==> src/rtl/bp_fe_bp_pkg.sv <==
// Shared types and defaults for the gselect BHT update sequencer.
//   bp_bht_idx_width_gp  : BHT index width carried in each in-flight entry
//   bp_inflight_depth_gp : default number of in-flight branches
//   bp_inflight_entry_s  : {idx, pred} record kept per fetched branch
package bp_fe_bp_pkg;

  localparam int unsigned bp_bht_idx_width_gp = 10;
  localparam int unsigned bp_inflight_depth_gp = 8;

  typedef struct packed {
    logic [bp_bht_idx_width_gp-1:0] idx;
    logic                           pred;
  } bp_inflight_entry_s;

endpackage

==> src/rtl/bp_fe_bp_inflight_fifo.sv <==
// In-order queue of in-flight branches awaiting backend resolution.
//   clk_i, reset_i : clock, synchronous active-high reset
//   clear_i        : empty the queue (applied after any same-cycle pop)
//   push_i, data_i : enqueue an entry (caller must not push while full)
//   pop_i, data_o  : dequeue the head entry; data_o is the current head
//   full_o, empty_o: occupancy flags
module bp_fe_bp_inflight_fifo
  import bp_fe_bp_pkg::*;
#(
  parameter int unsigned depth_p = bp_inflight_depth_gp
) (
  input  logic               clk_i,
  input  logic               reset_i,
  input  logic               clear_i,
  input  logic               push_i,
  input  bp_inflight_entry_s data_i,
  input  logic               pop_i,
  output bp_inflight_entry_s data_o,
  output logic               full_o,
  output logic               empty_o
);

  localparam int unsigned ptr_w_lp = $clog2(depth_p);
  localparam int unsigned cnt_w_lp = ptr_w_lp + 1;
  localparam logic [cnt_w_lp-1:0] depth_lp = cnt_w_lp'(depth_p);

  bp_inflight_entry_s mem_r [depth_p];
  logic [ptr_w_lp-1:0] wptr_r, rptr_r;
  logic [cnt_w_lp-1:0] count_r;

  assign data_o  = mem_r[rptr_r];
  assign full_o  = (count_r == depth_lp);
  assign empty_o = (count_r == '0);

  // Storage needs no reset: an entry is only read after it has been pushed.
  always_ff @(posedge clk_i) begin
    if (push_i && !full_o) begin
      mem_r[wptr_r] <= data_i;
    end
  end

  // The head is consumed combinationally by the caller in the pop cycle, so
  // a clear in that same cycle can simply zero the state afterwards.
  always_ff @(posedge clk_i) begin
    if (reset_i || clear_i) begin
      wptr_r  <= '0;
      rptr_r  <= '0;
      count_r <= '0;
    end else begin
      if (push_i && !full_o) begin
        wptr_r <= wptr_r + ptr_w_lp'(1);
      end
      if (pop_i && !empty_o) begin
        rptr_r <= rptr_r + ptr_w_lp'(1);
      end
      unique case ({push_i && !full_o, pop_i && !empty_o})
        2'b10:   count_r <= count_r + cnt_w_lp'(1);
        2'b01:   count_r <= count_r - cnt_w_lp'(1);
        default: count_r <= count_r;
      endcase
    end
  end

endmodule

==> src/rtl/bp_fe_bp_update_ctrl.sv <==
// Sequences the gselect BHT between fetch and backend resolution.
// Fetched branches issue a BHT read and are queued in order with their
// predicted direction; when the backend resolves the oldest branch a
// registered BHT write is issued with correct = (pred == taken).
//   clk_i, reset_i                      : clock, synchronous active-high reset
//   fetch_v_i, fetch_idx_i              : fetched branch and its BHT index
//   fetch_ready_o, fetch_taken_o        : accept / predicted direction
//   bp_r_v_o, bp_idx_r_o, bp_predict_i  : predictor read port
//   resolve_v_i, resolve_taken_i        : oldest branch resolved, actual dir
//   resolve_ready_o                     : a branch is in flight
//   flush_i                             : squash all in-flight entries
//   bp_w_v_o, bp_idx_w_o, bp_correct_o  : registered predictor write port
//   resolved_cnt_o, mispred_cnt_o       : saturating statistics counters
module bp_fe_bp_update_ctrl
  import bp_fe_bp_pkg::*;
#(
  parameter int unsigned bht_idx_width_p = bp_bht_idx_width_gp,
  parameter int unsigned depth_p         = bp_inflight_depth_gp,
  parameter int unsigned ctr_width_p     = 16
) (
  input  logic                       clk_i,
  input  logic                       reset_i,

  input  logic                       fetch_v_i,
  input  logic [bht_idx_width_p-1:0] fetch_idx_i,
  output logic                       fetch_ready_o,
  output logic                       fetch_taken_o,

  output logic                       bp_r_v_o,
  output logic [bht_idx_width_p-1:0] bp_idx_r_o,
  input  logic                       bp_predict_i,

  input  logic                       resolve_v_i,
  input  logic                       resolve_taken_i,
  output logic                       resolve_ready_o,

  input  logic                       flush_i,

  output logic                       bp_w_v_o,
  output logic [bht_idx_width_p-1:0] bp_idx_w_o,
  output logic                       bp_correct_o,

  output logic [ctr_width_p-1:0]     resolved_cnt_o,
  output logic [ctr_width_p-1:0]     mispred_cnt_o
);

  bp_inflight_entry_s push_entry, head_entry;
  logic full, empty, push, pop, correct;

  assign bp_r_v_o      = fetch_v_i;
  assign bp_idx_r_o    = fetch_idx_i;
  assign fetch_taken_o = bp_predict_i;

  assign fetch_ready_o   = !full && !flush_i;
  assign resolve_ready_o = !empty;

  assign push = fetch_v_i && fetch_ready_o;
  assign pop  = resolve_v_i && resolve_ready_o;

  always_comb begin
    push_entry      = '0;
    push_entry.idx  = bp_bht_idx_width_gp'(fetch_idx_i);
    push_entry.pred = bp_predict_i;
  end

  assign correct = (head_entry.pred == resolve_taken_i);

  bp_fe_bp_inflight_fifo #(
    .depth_p(depth_p)
  ) inflight_fifo (
    .clk_i  (clk_i),
    .reset_i(reset_i),
    .clear_i(flush_i),
    .push_i (push),
    .data_i (push_entry),
    .pop_i  (pop),
    .data_o (head_entry),
    .full_o (full),
    .empty_o(empty)
  );

  always_ff @(posedge clk_i) begin
    if (reset_i) begin
      bp_w_v_o     <= 1'b0;
      bp_idx_w_o   <= '0;
      bp_correct_o <= 1'b0;
    end else begin
      bp_w_v_o <= pop;
      if (pop) begin
        bp_idx_w_o   <= head_entry.idx[bht_idx_width_p-1:0];
        bp_correct_o <= correct;
      end
    end
  end

  // Counters stick at all-ones rather than wrapping.
  always_ff @(posedge clk_i) begin
    if (reset_i) begin
      resolved_cnt_o <= '0;
      mispred_cnt_o  <= '0;
    end else if (pop) begin
      if (resolved_cnt_o != '1) begin
        resolved_cnt_o <= resolved_cnt_o + ctr_width_p'(1);
      end
      if (!correct && (mispred_cnt_o != '1)) begin
        mispred_cnt_o <= mispred_cnt_o + ctr_width_p'(1);
      end
    end
  end

endmodule

==> config.mk <==
export PLATFORM = asap7
export DESIGN_NAME = bp_fe_bp_update_ctrl
export DESIGN_NICKNAME = d
export VERILOG_FILES = /design/src/rtl/bp_fe_bp_pkg.sv /design/src/rtl/bp_fe_bp_inflight_fifo.sv /design/src/rtl/bp_fe_bp_update_ctrl.sv
export SDC_FILE = /design/constraint.sdc
export NUM_CORES = 1
export LEC_CHECK = 0
export BUFFER_PORTS_ARGS = -buffer_cell BUFx2_ASAP7_75t_R
export CAP_MARGIN = 10
export CORE_UTILIZATION = 55
export CORNER = TC
export DETAILED_ROUTE_END_ITERATION = 8
export HOLD_SLACK_MARGIN = 8.0
export PLACE_DENSITY = 0.77
export SYNTH_ARGS = -nofsm -noshare
export SYNTH_HDL_FRONTEND = slang
export SYNTH_SLANG_ARGS = --single-unit
==> constraint.sdc <==
# times in ps, capacitances in fF
create_clock -name clk_i -period 720 [get_ports clk_i]
set_input_delay 72 -clock clk_i [delete_from_list [all_inputs] [get_ports clk_i]]
set_output_delay 72 -clock clk_i [all_outputs]
set_load 2 [all_outputs]
* Word-level counts from Yosys, hierarchy flattened *
Memories as Yosys holds them, arrays and structs flattened. A register that Yosys moved wholly into a read port is not among the register bits.
Index checks and enable logic that the tools add are counted.

storage, ports and cells
  output and inout port bits = 58
  RAM bits = 88
  word-level logic and storage cells = 41
  bits in registers = 54
  input bits = 17
  memories = 1

memories
  name                 depth  width  read ports  clocked after memory_dff  wr ports  line                          text
  inflight_fifo.mem_r  8      11     1           1                         1         bp_fe_bp_inflight_fifo.sv:27  bp_inflight_entry_s mem_r [depth_p];

cells by class
  equality and inequality tests = 6
  add/sub/neg operators = 6
  mux-type cells = 5
  reduce and logical (&&, ||, !) cells = 15

operators with widths
  kind                                                                number
  16-bit by 1-bit adder with 16-bit output, second input constant     2
  16-bit != test, second input constant                               2
  4-bit one-hot mux with 2 select lines                               1
  3-bit by 1-bit adder with 3-bit output, second input constant       2
  1-bit logical AND                                                   6
  3-bit 2-to-1 mux                                                    2
  4-bit by 1-bit adder with 4-bit output, second input constant       1
  4-bit == test, second input constant                                1
  1-bit zero test                                                     4
  4-bit zero test                                                     1
  2-bit AND reduction                                                 2
  4-bit by 1-bit subtractor with 4-bit output, second input constant  1
  2-bit by 1-bit == test with 1-bit output, second input constant     1
  2-bit == test, second input constant                                1
  1-bit 2-to-1 mux                                                    2
  2-bit nonzero test                                                  1
  1-bit == test                                                       1
  1-bit logical OR                                                    1

* Longest topological paths before layout *
  depth in word-level cells = 7
  mapped depth = 9
  depth with buffers taken out = 9

* By module *
From an unflattened synthesis, not the netlist that was laid out.

unflattened totals
  cells, all modules = 829
  area, all modules = 107.148 um2

modules (own cells, without submodules)
  module                  cells an instance  times used  area each (um2)  sequential area each (um2)
  bp_fe_bp_inflight_fifo  559                1           73.935           29.452
  bp_fe_bp_update_ctrl    270                1           33.213           12.830

* Least setup slack after synthesis *
Ideal clock, no wire load.

  kind = reg-to-reg
  from = reg resolved_cnt_o[0]
  to = reg resolved_cnt_o[14]
  library setup time = 15.0 ps
  arrival time = 345.6 ps
  buffers on the path = 0
  stages on the path, launching flop included = 8
  required time = 705.0 ps
  path slack = 359.4 ps
  period minus slack after synthesis = 360.6 ps
  path through = DFFHQNx1 -> OR4x1 -> OR5x1 -> OR3x1 -> OR3x2 -> OR5x1 -> XNOR2x1 -> AND2x4

between the ends
  cells in the longest elaborated chain, start to end = 2
  elaborated cells on any way between the ends = 3
  classes of those cells = add/sub: 1; eq/ne: 1; reduce/logical: 1

ends and longest elaborated chain
  element                                                                                           line                         text
  from (decl)                                                                                       bp_fe_bp_update_ctrl.sv:43   output logic [ctr_width_p-1:0] resolved_cnt_o,
  from (signal assigned)                                                                            bp_fe_bp_update_ctrl.sv:103  resolved_cnt_o <= resolved_cnt_o + ctr_width_p'(1);
  parallel branches: the longest is 2 deep, another holds 16-bit by 1-bit adder with 16-bit output  -

Parallel ways; which one is timed is not known.
A chain may end at the register's enable or synchronous reset.

==> impl_metrics.tcl <==
set metrics [dict create \
    run_status "finished clean" \
    skew_ps 5.95 \
    yosysMostFrequentCell "DFFHQNx1" \
    rsz0062_at_grt "no" \
    fin_hold_ws_ps 19.0 \
    gp_congestion 0.560 \
    final_hold_viol_count 0 \
    synth_flop_cell "DFFHQNx1" \
    n_antenna_cell 0 \
    numClockSinks 145 \
    dieArea_sq_um 231 \
    crit_arrival_ps 521 \
    grt_remaining_overflow 0 \
    vdd_drop_max_v 0.00193 \
    die_h_microns 15.2 \
    grt_pass1_vias 5874 \
    cts_hold_buf 0 \
    fin_crit_ps 454 \
    fill_cells 890 \
    synth.distinct_cells 27 \
    m2_length_microns 682 \
    place_area_sq_um 100 \
    fmax_mhz 2200 \
    design_area_sq_um 104 \
    io_pins 75 \
    synth_nets 782 \
    dr_wl_m4_microns 159 \
    critPathLaunchType "flip-flop" \
    synth-seq-cells 145 \
    antenna_left 0 \
    setup_tns_ps 0 \
    numCtsBuffers 17 \
    dr_wl_m3_microns 861 \
    setup-violations-final 0 \
    power_density_nw_per_um2 5320 \
    nets 822 \
    power_leakage_nw 95.0 \
    ctsHtreeMaxLevel 4 \
    yosys_warnings 1 \
    dp_hpwl_mm 1.18 \
    maxSlewViolCount 0 \
    synth_top_area_share_pct 44.2 \
    clk_pin_slew_worst_paths_ps 14 \
    portBuffers 74 \
    syn_area_per_cell_sq_um 0.125 \
    drt-initial-drc-count 181 \
    die_w_microns 15.2 \
    grt_max_degree 43 \
    core_sq_um 170 \
    max_cap_violations 0 \
    crit_type "reg -> reg" \
    ctsResizeCount 0 \
    yosysSeqAreaShare_pct 44.2 \
    yosysTopAreaCell "DFFHQNx1" \
    dr.pass1.iters 4 \
    tightest_slew_ps 241 \
    synthArstFlopShare_pct 0 \
    drc_errors 0 \
    cp-end-kind "flip-flop" \
    cts_tree "built" \
    hold_path.class "in -> reg" \
    cts-root-buf "BUFx4" \
    syn-instance-count 764 \
    period_share_pct 63.0 \
    grt_pass1_wl_mm 2.81 \
    crit_fanout 23 \
    drive_gt1_share_pct 26.0 \
    syn_area_sq_um 95.6 \
    slew_headroom_pct 24.8 \
    placementRows 48 \
    drt-wirelength-per-cell_microns 1.93 \
    syn_to_final_growth_pct 9.06 \
    cts_setup_buffers 0 \
    track_usage_pct 9.49 \
    clk_latency_ps 85 \
    synth_common_cells "DFFHQNx1, INVx1, AO21x1" \
    via_per_inst 7.05 \
    via_count 6389 \
    clock_path_buffers 2 \
    required_ps 787 \
    routed_wl_mm 1.75 \
    initial_core_util_pct 56.2 \
    synthTopCellsByArea "DFFHQNx1, AO21x1, NOR2x1, OA211x2, NAND2x1" \
]
## final timing paths
check	from	to	slack, ps	cells after the start
worst max register to register	flip-flop	mispred_cnt_o[14]	266	7
worst min register to register	mispred_cnt_o[7]	mispred_cnt_o[7]	59	1
worst min-delay path	reset_i	resolved_cnt_o[15]	19	2
worst max-delay path	flip-flop	mispred_cnt_o[14]	266	7
## placed cells by master (no fill, tap or decap), types with 2 or more instances in the layout
cell	n
AND2x2	15
AND3x1	29
AND4x1	3
AO211x2	2
AO21x1	97
AOI211x1	3
AOI21x1	6
BUFx10	17
BUFx2	76
BUFx4f	5
DFFHQNx1	144
INVx1	99
NAND2x1	70
NOR2x1	84
OA211x2	58
OA21x2	18
OAI21x1	9
OR2x2	7
OR3x1	39
OR4x1	5
OR5x1	7
XNOR2x2	6
XOR2x2	2
## sequential cells by signal, summed over array words and instances, names as in the netlist, named ones only
register               flops
bp_idx_w_o                10
inflight_fifo.rptr_r       3
bp_correct_o               1
inflight_fifo.count_r      4
inflight_fifo.mem_r       88
bp_w_v_o                   1
mispred_cnt_o             16
resolved_cnt_o            16
inflight_fifo.wptr_r       3
## where the power goes
group	internal [W]	switching (W)	total, W
Combinational	0.0000400	0.0000345	0.0000745
Clock	0.000118	0.0000832	0.000201
Sequential	0.000266	0.0000134	0.000280
Total	0.000424	0.000131	0.000555
## final cells by class
class	count	area [sq um]	area share, %
flip-flops and latches	145	42.3	40.6
well taps	96	2.80	2.68
multi-input cells	466	45.1	43.2
inverters	99	4.33	4.15
repair buffers	75	5.48	5.26
clock buffers	25	4.30	4.12
## cell families (layout without fill, tap and decap cells)
group / Yosys count / after routing / synth area share, %
AND/OR/NAND/NOR: 262 / 262 / 24.5
AO/OA/AOI/OAI: 194 / 194 / 20.9
buffers and inverters: 153 / 199 / 8.64
flip-flops: 145 / 145 / 44.2
XOR/XNOR: 9 / 9 / 1.52
adder cells (fa/ha/maj): 1 / 1 / 0.213
## worst max-delay path: stages, from the launching register on
cell and delay, ps:
DFFHQNx1 107, INVx1 91, AO211x2 42, OA211x2 38, OR3x1 41, AO21x1 53
OR3x1 45, AOI221x1 16
## stage by stage
| step | power (W) | std cells | setup slack [ps] | util, % |
|---|---|---|---|---|
| after floorplan | 0.000348 | 764 | 359 | - |
| after global placement | 0.000359 | 881 | 274 | 58.8 |
| after detailed placement | 0.000361 | 881 | 271 | 58.8 |
| after CTS | 0.000556 | 906 | 269 | 61.3 |
| after global routing | 0.000568 | 906 | 246 | 61.3 |
| final | 0.000555 | 906 | 266 | 61.3 |
## routing by layer
metal  global-route usage (%)  share of wire, %  vias to the layer above
M3                       19.0                49                      339
M5                       2.26               2.6                        2
M1                          -                 -                     2586
M4                       3.71               9.1                       56
M7                          0                 0                        -
M6                          0                 0                        0
M2                       21.1                39                     3406
No activity file was read; power rests on OpenSTA's default activity.
